<file path="config.mk">
export PLATFORM = ihp-sg13g2
export DESIGN_NAME = multu_seq
export DESIGN_NICKNAME = d
export VERILOG_FILES = /design/src/rtl/alu_pkg.sv /design/src/rtl/mul_add_shift.sv /design/src/rtl/multu_seq.sv
export SDC_FILE = /design/constraint.sdc
export NUM_CORES = 1
export LEC_CHECK = 0
export BUFFER_PORTS_ARGS = -buffer_cell sg13g2_buf_1
export CORE_AREA = 20 20 307 167
export CTS_BUF_LIST = sg13g2_buf_8
export DETAILED_ROUTE_END_ITERATION = 10
export DIE_AREA = 0 0 327 187
export SKIP_CTS_REPAIR_TIMING = 1
export SLEW_MARGIN = 20
export SYNTH_ARGS = -nofsm -noshare
export SYNTH_HDL_FRONTEND = slang
export SYNTH_HIERARCHICAL = 1
export SYNTH_SLANG_ARGS = --single-unit
</file>
<file path="constraint.sdc">
create_clock -name clk -period 3 [get_ports clk]
set_input_delay 0.45 -clock clk [delete_from_list [all_inputs] [get_ports clk]]
set_output_delay 0.45 -clock clk [all_outputs]
set_load 0.01 [all_outputs]
</file>
<file path="src/rtl/alu_pkg.sv">
// Shared execute-stage definitions: funct codes, multiplier FSM states and the
// default datapath width used by the sequential multiplier.
package alu_pkg;

  localparam int DEFAULT_WIDTH = 32;

  localparam logic [5:0] FUNCT_SLL   = 6'b000000;
  localparam logic [5:0] FUNCT_MFHI  = 6'b010000;
  localparam logic [5:0] FUNCT_MFLO  = 6'b010010;
  localparam logic [5:0] FUNCT_MULT  = 6'b011000;
  localparam logic [5:0] FUNCT_MULTU = 6'b011001;
  localparam logic [5:0] FUNCT_ADD   = 6'b100000;
  localparam logic [5:0] FUNCT_SUB   = 6'b100010;
  localparam logic [5:0] FUNCT_AND   = 6'b100100;
  localparam logic [5:0] FUNCT_OR    = 6'b100101;
  localparam logic [5:0] FUNCT_SLT   = 6'b101010;

  typedef enum logic [1:0] {
    IDLE = 2'd0,
    RUN  = 2'd1,
    DONE = 2'd2
  } mul_state_t;

endpackage

</file>
<file path="src/rtl/mul_add_shift.sv">
// One radix-2 shift-add step: conditionally add the multiplicand into the
// carry-extended accumulator, then shift {acc, lo} right by one.
module mul_add_shift #(
  parameter int WIDTH = 32
) (
  input  logic [WIDTH:0]   acc,
  input  logic [WIDTH-1:0] lo,
  input  logic [WIDTH-1:0] mcand,
  output logic [WIDTH:0]   acc_next,
  output logic [WIDTH-1:0] lo_next
);

  logic [WIDTH:0] sum;

  // acc stays below 2**WIDTH after every shift, so the 33-bit sum never overflows.
  always_comb begin
    sum      = acc + ({1'b0, mcand} & {(WIDTH+1){lo[0]}});
    acc_next = {1'b0, sum[WIDTH:1]};
    lo_next  = {sum[0], lo[WIDTH-1:1]};
  end

endmodule

</file>
<file path="src/rtl/multu_seq.sv">
// Iterative 32-cycle shift-add multiplier feeding HiLo; stalls the pipeline while busy.
// Optional signed MULT support is enabled by defining SIGNED_MULT_EN.
import alu_pkg::*;

module multu_seq #(
  parameter int         WIDTH       = DEFAULT_WIDTH,
  parameter logic [5:0] MULTU_FUNCT = FUNCT_MULTU
) (
  input  logic               clk,
  input  logic               reset,
  input  logic               start,
  input  logic [5:0]         Signal,
  input  logic [WIDTH-1:0]   multiplicand,
  input  logic [WIDTH-1:0]   multiplier,
  output logic               busy,
  output logic               stall,
  output logic               done,
  output logic [2*WIDTH-1:0] product
);

  localparam int CW = $clog2(WIDTH);
  localparam logic [CW-1:0] LAST = CW'(WIDTH - 1);

  mul_state_t       state;
  logic [WIDTH:0]   acc;
  logic [WIDTH-1:0] lo;
  logic [WIDTH-1:0] mcand_r;
  logic [CW-1:0]    cnt;

  logic [WIDTH:0]     acc_next;
  logic [WIDTH-1:0]   lo_next;
  logic [2*WIDTH-1:0] result;
  logic               is_mul;
  logic               accept;
  logic [WIDTH-1:0]   op_a;
  logic [WIDTH-1:0]   op_b;

`ifdef SIGNED_MULT_EN
  logic is_signed;
  logic neg_r;

  // Signed requests iterate on magnitudes; the sign is reapplied when the result lands.
  assign is_signed = (Signal == FUNCT_MULT);
  assign is_mul    = (Signal == MULTU_FUNCT) | is_signed;
  assign op_a      = (is_signed & multiplicand[WIDTH-1]) ? -multiplicand : multiplicand;
  assign op_b      = (is_signed & multiplier[WIDTH-1])   ? -multiplier   : multiplier;
  assign result    = neg_r ? -{acc_next[WIDTH-1:0], lo_next} : {acc_next[WIDTH-1:0], lo_next};
`else
  assign is_mul    = (Signal == MULTU_FUNCT);
  assign op_a      = multiplicand;
  assign op_b      = multiplier;
  assign result    = {acc_next[WIDTH-1:0], lo_next};
`endif

  assign accept = start & is_mul & (state != RUN);
  assign stall  = busy | accept;

  mul_add_shift #(.WIDTH(WIDTH)) u_step (
    .acc      (acc),
    .lo       (lo),
    .mcand    (mcand_r),
    .acc_next (acc_next),
    .lo_next  (lo_next)
  );

  // Requests seen while RUN are dropped; IDLE and DONE both accept a new operation.
  always_ff @(posedge clk) begin
    if (reset) begin
      state   <= IDLE;
      acc     <= '0;
      lo      <= '0;
      mcand_r <= '0;
      cnt     <= '0;
      product <= '0;
      busy    <= 1'b0;
      done    <= 1'b0;
`ifdef SIGNED_MULT_EN
      neg_r   <= 1'b0;
`endif
    end else begin
      done <= 1'b0;
      case (state)
        RUN: begin
          acc <= acc_next;
          lo  <= lo_next;
          cnt <= cnt + 1'b1;
          if (cnt == LAST) begin
            state   <= DONE;
            busy    <= 1'b0;
            done    <= 1'b1;
            product <= result;
          end
        end
        default: begin
          if (accept) begin
            state   <= RUN;
            busy    <= 1'b1;
            acc     <= '0;
            lo      <= op_b;
            mcand_r <= op_a;
            cnt     <= '0;
`ifdef SIGNED_MULT_EN
            neg_r   <= is_signed & (multiplicand[WIDTH-1] ^ multiplier[WIDTH-1]);
`endif
          end else begin
            state <= IDLE;
          end
        end
      endcase
    end
  end

endmodule

</file>
==> qor.txt, run 1 <==
Synthesized instance count - 1,261
Share of cells above drive strength 1 - 0.0352
Tap Count - 0
Row count - 38
Clk_skew - 0.00811 ns
Metal2 Use GR - 0.172
Mapped Area - 0.0183 mm²
Hold Worst Slack - 0.295 ns
Diode count - 0
Post-Route WL - 37.7 mm
Fmax - 376 MHz
Sequential share of the synthesized area - 0.455
Status - finished, violations left
RSZ-0062 raised after global routing - no
Final ANT Viol Nets - 0
DP Area - 0.0201 mm²
Setup_tns - 0 ns
Max clock buf depth - 3
Slew Limit Fails - 0
CP Capture Type - register
Die Wd - 327 µm
Pwr dens - 239 mW/mm²
Via count - 8,799
Crit path DAT - 2.85 ns
Routed WL per cell - 23.7 µm
Top_reg_cell synth - dfrbpq_1
Vias in the first global route - 9,121
Die Y - 187 µm
Starting Density - 0.444
Reg2reg start - lo[0]
Critical Path Source Type - register
Area delta synth->final - 16.3%
Max-fanout violation count - 1
Worst min-delay path startpoint - multiplicand[18]
Dpl hpwl - 30.2 mm
Drt via density - 5.53
GRT busiest layer - Metal2
Slew @ Worst Pin - 0.392 ns
CTS tree - done
Die footprint - 0.0611 mm²
Remaining DRCs - 0
Yosys reg bits - 170
CTS clk-pin slew, worst paths - 0.03 ns
# nets final - 1,656
Root Driver - buf_8
# clock sinks - 170
Synth Warn # - 4
Final setup viols - 0
FILL cells - 2,457
Critical path fanouts, max - 8
Fin crit share - 0.886
Period minus WS final - 2.66 ns
Core Box Area - 0.0412 mm²
Initial DRT Pass Iterations - 5
Final hold violations - 0
Post-Syn Area per Cell - 14.5 µm²
H-tree levels - 5
Initial antenna violation count - 0
Post-synthesis cell type count - 32
First-pass GRT wire length - 58.4 mm
WS Path Type - reg2reg
Grt Metal3 use - 0.152
Max-cap viol count - 0
Total track usage - 0.0807
Relative slew slack - 0.844
Gp weighted congestion - 0.495
DRT iter0 DRCs - 379
CP startpoint - lo[0]
Ports - 140
Skew-Pair Late Insertion Delay - 0.32 ns
PortBufs - 139
Required time of the critical path - 3.20 ns
Grt total ovfl - 0
Design Area, Final - 0.0213 mm²
VDD IR max - 4.17 mV
Largest net degree at the start of global routing - 17
Failing checks - max-fanout violations
TritonCTS Buffers - 49
LEAKAGE - 1320 nW
Grt Metal4 use - 0
Hold/Removal Path Class - in2reg
synthesized netlist by cell type, types with 5 or more instances:
cell type	count	share of area
nand4_1	5	0.0030
xnor2_1	43	0.034
a221oi_1	10	0.0079
buf_1	95	0.038
inv_1	58	0.017
a21o_1	70	0.049
xor2_1	23	0.018
nand3_1	116	0.058
buf_8	7	0.0090
and2_1	83	0.041
nor2b_1	20	0.0099
nor2_1	49	0.019
buf_2	36	0.018
nor4_1	5	0.0030
o21ai_1	115	0.057
a21oi_1	74	0.037
and4_1	5	0.0040
nand2_1	205	0.081
or2_1	11	0.0055
nand2b_1	11	0.0055
a22oi_1	19	0.011
nor3_1	17	0.0084
dfrbpq_1	170	0.46
registers in the layout, summed over array words and instances (netlist names):
name,cells
cnt,5
state,2
lo,32
done,1
mcand_r,32
acc,33
product,64
busy,1
report_power, final:
part           switching, mW  internal, mW
combinational         0.0708        0.0246
sequential           0.00269          3.07
clock                  0.706          1.21
total                  0.780          4.30
final timing paths:
check | endpoint | slack, ns | cells past startpoint
max | product[63] | 0.34 | 14
max reg2reg | product[63] | 0.34 | 14
min reg2reg | mcand_r[28] | 0.30 | 2
min | mcand_r[18] | 0.30 | 3
placed cells by master, fill, tap and decap left out, types with 3 or more instances in the layout:
cell type	instances
nand4_1	5
a21oi_1	74
dfrbpq_1	170
and3_1	4
a21o_1	70
tiehi	170
nand2b_1	11
nor4_1	5
a221oi_1	10
inv_1	68
and4_1	5
nor2b_1	20
and2_1	83
nor2_1	49
or2_1	11
buf_8	49
a22oi_1	19
xnor2_1	43
buf_2	3
o21ai_1	115
nand2_1	205
nand3_1	116
nor3_1	17
xor2_1	23
buf_1	240
routing by layer:
| layer | vias up | routed length [µm] |
|---|---|---|
| Metal1 | 4771 | - |
| Metal2 | 3923 | 18000 |
| Metal3 | 103 | 19200 |
| Metal4 | 2 | 448 |
| Metal5 | - | 4 |
final cells by class:
type                       instances  area (µm²)  area share
multi-input combinational        890        8400       0.395
inverter                          58         316      0.0148
clock buffer                      49        1160      0.0543
timing repair buffer             243        1770      0.0832
tie                              171        1240      0.0584
clock inverter                    10        54.4     0.00256
sequential                       170        8330       0.392
kinds of logic (layout without fill, tap and decap cells):
kind of cell    count (synthesis)  after routing  share of synthesized area
simple gates                  535            535                      0.245
compound gates                289            289                      0.162
buf+inv                       199            360                     0.0842
other cells                     2            171                   0.000794
flops                         170            170                      0.455
xor+xnor                       66             66                     0.0524
critical path, stage by stage, from the launching register on:
cell      delay, ns
dfrbpq_1       0.25
buf_2          0.15
nand2_1        0.07
xnor2_1        0.12
nand4_1        0.18
a221oi_1       0.34
o21ai_1        0.17
o21ai_1        0.26
a21oi_2        0.17
a221oi_1       0.29
nand4_1        0.16
nand4_1        0.08
xor2_1         0.13
and2_1         0.10
a21o_1         0.06
per-stage QoR:
step | utilization | total power [mW] | worst slack, ns | instances
floorplan | - | 3.16 | 0.920 | 1430
global placement | 0.487 | 3.20 | 0.531 | 1532
detailed placement | 0.487 | 3.20 | 0.367 | 1532
CTS | 0.517 | 5.11 | 0.352 | 1591
global route | 0.517 | 5.23 | 0.133 | 1591
finish | 0.517 | 5.08 | 0.343 | 1591
(Power assumes the default switching activity.)
==> run 2, diff against run 1 <==
Settings changed: CORE_AREA 20 20 307 167 to 20 20 247 205, DIE_AREA 0 0 327 187 to 0 0 267 225, SLEW_MARGIN 20 to 25.
==> qor.txt, run 2 (same netlist as run 1, synthesis figures left out) <==
Via count - 8,790 (was 8,799)
Max reg flops - 64 (unchanged)
FILL cells - 2,462 (was 2,457)
Remaining DRCs - 0 (unchanged)
Metal4 WL - 778 µm (was 448 µm)
CP most frequent cell - nand4_1 (unchanged)
Worst reg-to-reg setup slack - 0.33 ns (was 0.34 ns)
Fmax - 375 MHz (was 376 MHz)
Die footprint - 0.0601 mm² (was 0.0611 mm²)
Final setup viols - 0 (unchanged)
Multi-input logic area - 0.00840 mm² (unchanged)
Die Wd - 267 µm (was 327 µm)
PortBufs - 139 (unchanged)
WP buf/inv - 1 (unchanged)
Critical path fanouts, max - 8 (unchanged)
VDD IR max - 11.9 mV (was 4.17 mV)
Max-fanout violation count - 1 (unchanged)
Post-Place Setup Slack - 0.372 ns (was 0.367 ns)
Slew Limit Fails - 0 (unchanged)
Vias in the first global route - 9,050 (was 9,121)
Fin crit share - 0.889 (was 0.886)
Die Y - 225 µm (was 187 µm)
DRT iter0 DRCs - 391 (was 379)
Slew @ Worst Pin - 0.464 ns (was 0.392 ns)
TritonCTS Buffers - 49 (unchanged)
Commonest non-fill, non-tap cell in the layout - buf_1 (unchanged)
Starting Density - 0.445 (was 0.444)
First-pass GRT wire length - 57.7 mm (was 58.4 mm)
# clock sinks - 170 (unchanged)
Area delta synth->final - 16.5% (was 16.3%)
WS Path Type - reg2reg (unchanged)
Drt via density - 5.51 (was 5.53)
Hold/Removal Path Class - reg2reg (was in2reg)
Gp weighted congestion - 0.520 (was 0.495)
Failing checks - max-fanout violations (unchanged)
Share of cells above drive strength 1 - 0.0345 (was 0.0352)
Metal2 wire length - 18.5 mm (was 18.0 mm)
Relative slew slack - 0.815 (was 0.844)
Most frequent cells in the layout - buf_1, nand2_1, dfrbpq_1, tiehi, nand3_1 (unchanged)
Hold Worst Slack - 0.297 ns (was 0.295 ns)
Routed WL per cell - 22.7 µm (was 23.7 µm)
RSZ-0062 raised after global routing - no (unchanged)
Max-cap viol count - 0 (unchanged)
Top flop regs - product (64), acc (33) (unchanged)
Crit-path max cell delay - 0.32 ns (was 0.34 ns)
CP delay by family, top - compound AO/OA/AOI/OAI gates (unchanged)
Initial DRT Pass Iterations - 4 (was 5)
Final worst slack - 0.334 ns (was 0.343 ns)
Final ANT Viol Nets - 0 (unchanged)
CP Capture Type - register (unchanged)
Final hold violations - 0 (unchanged)
Tap Count - 0 (unchanged)
CTS clk-pin slew, worst paths - 0.03 ns (about the same)
Period minus WS final - 2.67 ns (was 2.66 ns)
WL Metal3 - 16.9 mm (was 19.2 mm)
Diode count - 0 (unchanged)
Critical path cell sequence - buf_1, nand2_1, xnor2_1, nand4_1, a221oi_1, o21ai_1, o21ai_1, a21oi_2, a221oi_1, nand4_1, nand4_1, xor2_1, and2_1, a21o_1 (was buf_2, nand2_1, xnor2_1, nand4_1, a221oi_1, o21ai_1, o21ai_1, a21oi_2, a221oi_1, nand4_1, nand4_1, xor2_1, and2_1, a21o_1)
Initial antenna violation count - 0 (unchanged)
Register area - 0.00833 mm² (unchanged)
LEAKAGE - 1310 nW (was 1320 nW)
# nets final - 1,661 (was 1,656)
Finished Core Util - 0.518 (was 0.517)
Setup_tns - 0 ns (unchanged)
Dpl hpwl - 28.9 mm (was 30.2 mm)
Required time of the critical path - 3.18 ns (was 3.20 ns)
Clk_skew - 0.0149 ns (was 0.00811 ns)
Ports - 140 (unchanged)
Critical Path Source Type - register (unchanged)
Skew-Pair Late Insertion Delay - 0.31 ns (was 0.32 ns)
Root Driver - buf_8 (unchanged)
Slowest-stage cell, CP - a221oi_1 (unchanged)
H-tree levels - 5 (unchanged)
Largest net degree at the start of global routing - 17 (unchanged)
Post-Route WL - 36.2 mm (was 37.7 mm)
Grt total ovfl - 0 (unchanged)
Top reg by flops - product (unchanged)
Total track usage - 0.0794 (was 0.0807)
Status - finished, violations left (unchanged)
Core Box Area - 0.0411 mm² (was 0.0412 mm²)
Row count - 48 (was 38)
Crit path DAT - 2.85 ns (about the same)
Max clock buf depth - 3 (unchanged)
CTS tree - done (unchanged)
Pwr dens - 238 mW/mm² (was 239 mW/mm²)
## run 2: changes by cell type in the layout (fill, tap and decap cells not counted), sizes merged
cell / previous run / this run
buf: 292 / 297
## run 2: stage by stage
stage / area, µm² / std cells / total power [mW]
finish: 21300 / 1596 / 5.07
CTS: 21300 / 1596 / 5.10
detailed placement: 20100 / 1537 / 3.19
global route: 21300 / 1596 / 5.23
floorplan: 19500 / 1430 / 3.16
global placement: 20100 / 1537 / 3.19
## run 2: worst reg2reg max path, delay by kind of cell, from the launching register on
kind                      cells  stage delay [ns]
AOI/OAI and AO/OA             6             1.24
xor gates and xnor gates      2             0.27
buffers and inverters         1             0.17
DFF                           1             0.21
and+or+nand+nor               5             0.66
## run 2: cell type report
cell class                 instances  share of cell area
sequential                       170               0.391
clock inverter                    10             0.00256
clock buffer                      49              0.0543
inverter                          58              0.0148
tie                              171              0.0583
timing repair buffer             248              0.0847
multi-input combinational        890               0.394
## run 2: metal layers
| metal | track usage | share of wire | up-vias |
|---|---|---|---|
| Metal1 | - | - | 4769 |
| Metal2 | 0.187 | 0.51 | 3879 |
| Metal3 | 0.136 | 0.47 | 142 |
| Metal4 | 0.000144 | 0.022 | 0 |
| Metal5 | 0 | 0 | - |
## run 2: final timing paths
check,cells past startpoint,start,end
setup / recovery,14,lo[0],product[63]
hold / removal,2,mcand_r[15],mcand_r[15]
setup reg to reg,14,lo[0],product[63]
hold reg to reg,2,mcand_r[15],mcand_r[15]
## run 2: power breakdown
part | switching [mW] | internal [mW]
Clock | 0.694 | 1.21
Combinational | 0.0689 | 0.0246
Sequential | 0.00263 | 3.07
==> run 3, diff against run 2 <==
Settings changed: CELL_PAD_IN_SITES_DETAIL_PLACEMENT from default to 1, CELL_PAD_IN_SITES_GLOBAL_PLACEMENT from default to 1, PLACE_DENSITY_LB_ADDON from default to 0.1, REMOVE_ABC_BUFFERS from default to 1.
==> qor.txt, run 3 (same netlist as run 1, synthesis figures left out) <==
Slew @ Worst Pin - 0.505 ns (was 0.464 ns)
Ports - 140 (unchanged)
Failing checks - max-fanout violations (unchanged)
Worst min-delay path startpoint - mcand_r[28] (was mcand_r[15])
Crit path DAT - 2.79 ns (was 2.85 ns)
Vias in the first global route - 9,678 (was 9,050)
Relative slew slack - 0.799 (was 0.815)
Metal2 Use GR - 0.211 (was 0.187)
Initial antenna violation count - 0 (unchanged)
Drt via density - 5.59 (was 5.51)
Status - finished, violations left (unchanged)
Required time of the critical path - 3.19 ns (was 3.18 ns)
Diode count - 0 (unchanged)
Grt total ovfl - 0 (unchanged)
Final hold violations - 0 (unchanged)
Post-Route WL - 39.8 mm (was 36.2 mm)
Starting Density - 0.445 (unchanged)
Pwr dens - 240 mW/mm² (was 238 mW/mm²)
Hold Worst Slack - 0.297 ns (about the same)
Skew-Pair Late Insertion Delay - 0.31 ns (about the same)
Root Driver - buf_8 (unchanged)
Die footprint - 0.0601 mm² (unchanged)
Total track usage - 0.0874 (was 0.0794)
Gp weighted congestion - 0.526 (was 0.520)
Critical path fanouts, max - 7 (was 8)
Reg2reg start - lo[0] (unchanged)
Clk_skew - 0.00979 ns (was 0.0149 ns)
Multi-input logic area - 0.00840 mm² (unchanged)
# nets final - 1,658 (was 1,661)
Reg2Reg Depth - 14 (unchanged)
VDD IR max - 7.57 mV (was 11.9 mV)
Initial DRT Pass Iterations - 4 (unchanged)
Finished Core Util - 0.518 (about the same)
LEAKAGE - 1170 nW (was 1310 nW)
Final setup viols - 0 (unchanged)
RR Endpoint - product[63] (unchanged)
CTS clk-pin slew, worst paths - 0.03 ns (about the same)
Hold Crit Depth - 2 (unchanged)
PortBufs - 139 (unchanged)
Critical Path Source Type - register (unchanged)
# clock sinks - 170 (unchanged)
Fmax - 385 MHz (was 375 MHz)
Final ANT Viol Nets - 0 (unchanged)
Period minus WS final - 2.60 ns (was 2.67 ns)
Row count - 48 (unchanged)
Via count - 8,908 (was 8,790)
Area delta synth->final - 16.4% (was 16.5%)
Top flop regs - product (64), acc (33) (unchanged)
Die Wd - 267 µm (unchanged)
First-pass GRT wire length - 62.8 mm (was 57.7 mm)
Max-cap viol count - 0 (unchanged)
TritonCTS Buffers - 49 (unchanged)
Commonest non-fill, non-tap cell in the layout - buf_1 (unchanged)
Hold/Removal Path Class - reg2reg (unchanged)
Grt Metal4 use - 0 (was 0.000144)
Total power - 5.11 mW (was 5.07 mW)
Post-Place Setup Slack - 0.433 ns (was 0.372 ns)
Final worst slack - 0.403 ns (was 0.334 ns)
RSZ-0062 raised after global routing - no (unchanged)
Die Y - 225 µm (unchanged)
FILL cells - 2,930 (was 2,462)
Dpl hpwl - 31.4 mm (was 28.9 mm)
CTS tree - done (unchanged)
Remaining DRCs - 0 (unchanged)
Tap Count - 0 (unchanged)
Share of cells above drive strength 1 - 0.0364 (was 0.0345)
Max-fanout violation count - 1 (unchanged)
Routed WL per cell - 25.0 µm (was 22.7 µm)
WS Path Type - reg2reg (unchanged)
DRT iter0 DRCs - 273 (was 391)
H-tree levels - 5 (unchanged)
Top reg by flops - product (unchanged)
Fin crit share - 0.866 (was 0.889)
Register area - 0.00833 mm² (unchanged)
CP Capture Type - register (unchanged)
Slew Limit Fails - 0 (unchanged)
Largest net degree at the start of global routing - 17 (unchanged)
Grt Metal3 use - 0.145 (was 0.136)
GRT busiest layer - Metal2 (unchanged)
Most frequent cells in the layout - buf_1, nand2_1, dfrbpq_1, tiehi, nand3_1 (unchanged)
Max clock buf depth - 3 (unchanged)
Max reg flops - 64 (unchanged)
Worst Hold Path EP - mcand_r[28] (was mcand_r[15])
Worst reg-to-reg setup slack - 0.40 ns (was 0.33 ns)
Core Box Area - 0.0411 mm² (unchanged)
-- run 3: cell count changes in the layout (fill, tap and decap cells not counted) --
cell	previous run	this run
buf_1	246	240
buf_2	2	5
-- run 3: worst max path at each step --
stage,from,to,cells past startpoint,slack (ns)
6_report,lo[0],product[63],14,0.40
5_1_grt,lo[0],product[63],14,0.19
4_1_cts,lo[0],product[63],14,0.42
3_5_place_dp,lo[0],product[63],14,0.43
3_3_place_gp,lo[0],product[63],14,0.51
2_1_floorplan,lo[0],product[63],13,-0.17
-- run 3: final cells by class --
cell class,instances,area share
inverter,58,0.0148
tie,171,0.0583
sequential,170,0.391
multi-input combinational,890,0.395
timing repair buffer,245,0.0840
clock buffer,49,0.0543
clock inverter,10,0.00256
-- run 3: routing by layer --
metal	share of wire	routed length [µm]
Metal2	0.53	21100
Metal3	0.46	18200
Metal4	0.012	468
Metal5	0	0
-- run 3: critical path, cell delays in order (launching register included) --
cell and delay, ns:
dfrbpq_1 0.24, buf_2 0.15, nand2_1 0.07, xnor2_1 0.11, nand4_1 0.18, a221oi_1 0.33
o21ai_1 0.17, o21ai_1 0.24, a21oi_2 0.15, a221oi_1 0.27, nand4_1 0.17, nand4_1 0.09
xor2_1 0.13, and2_1 0.11, a21o_1 0.07
-- run 3: where the power goes --
group	internal, mW	switching (mW)	total, mW
sequential	3.07	0.00258	3.08
combinational	0.0251	0.0727	0.0979
clock	1.21	0.729	1.94
-- run 3: metrics by stage --
stage / area [µm²] / setup TNS (ns) / cells
4_1_cts: 21300 / 0 / 1593
3_5_place_dp: 20100 / 0 / 1534
5_1_grt: 21300 / 0 / 1593
6_report: 21300 / 0 / 1593
2_1_floorplan: 18300 / -2.78 / 1289
3_3_place_gp: 20100 / 0 / 1534
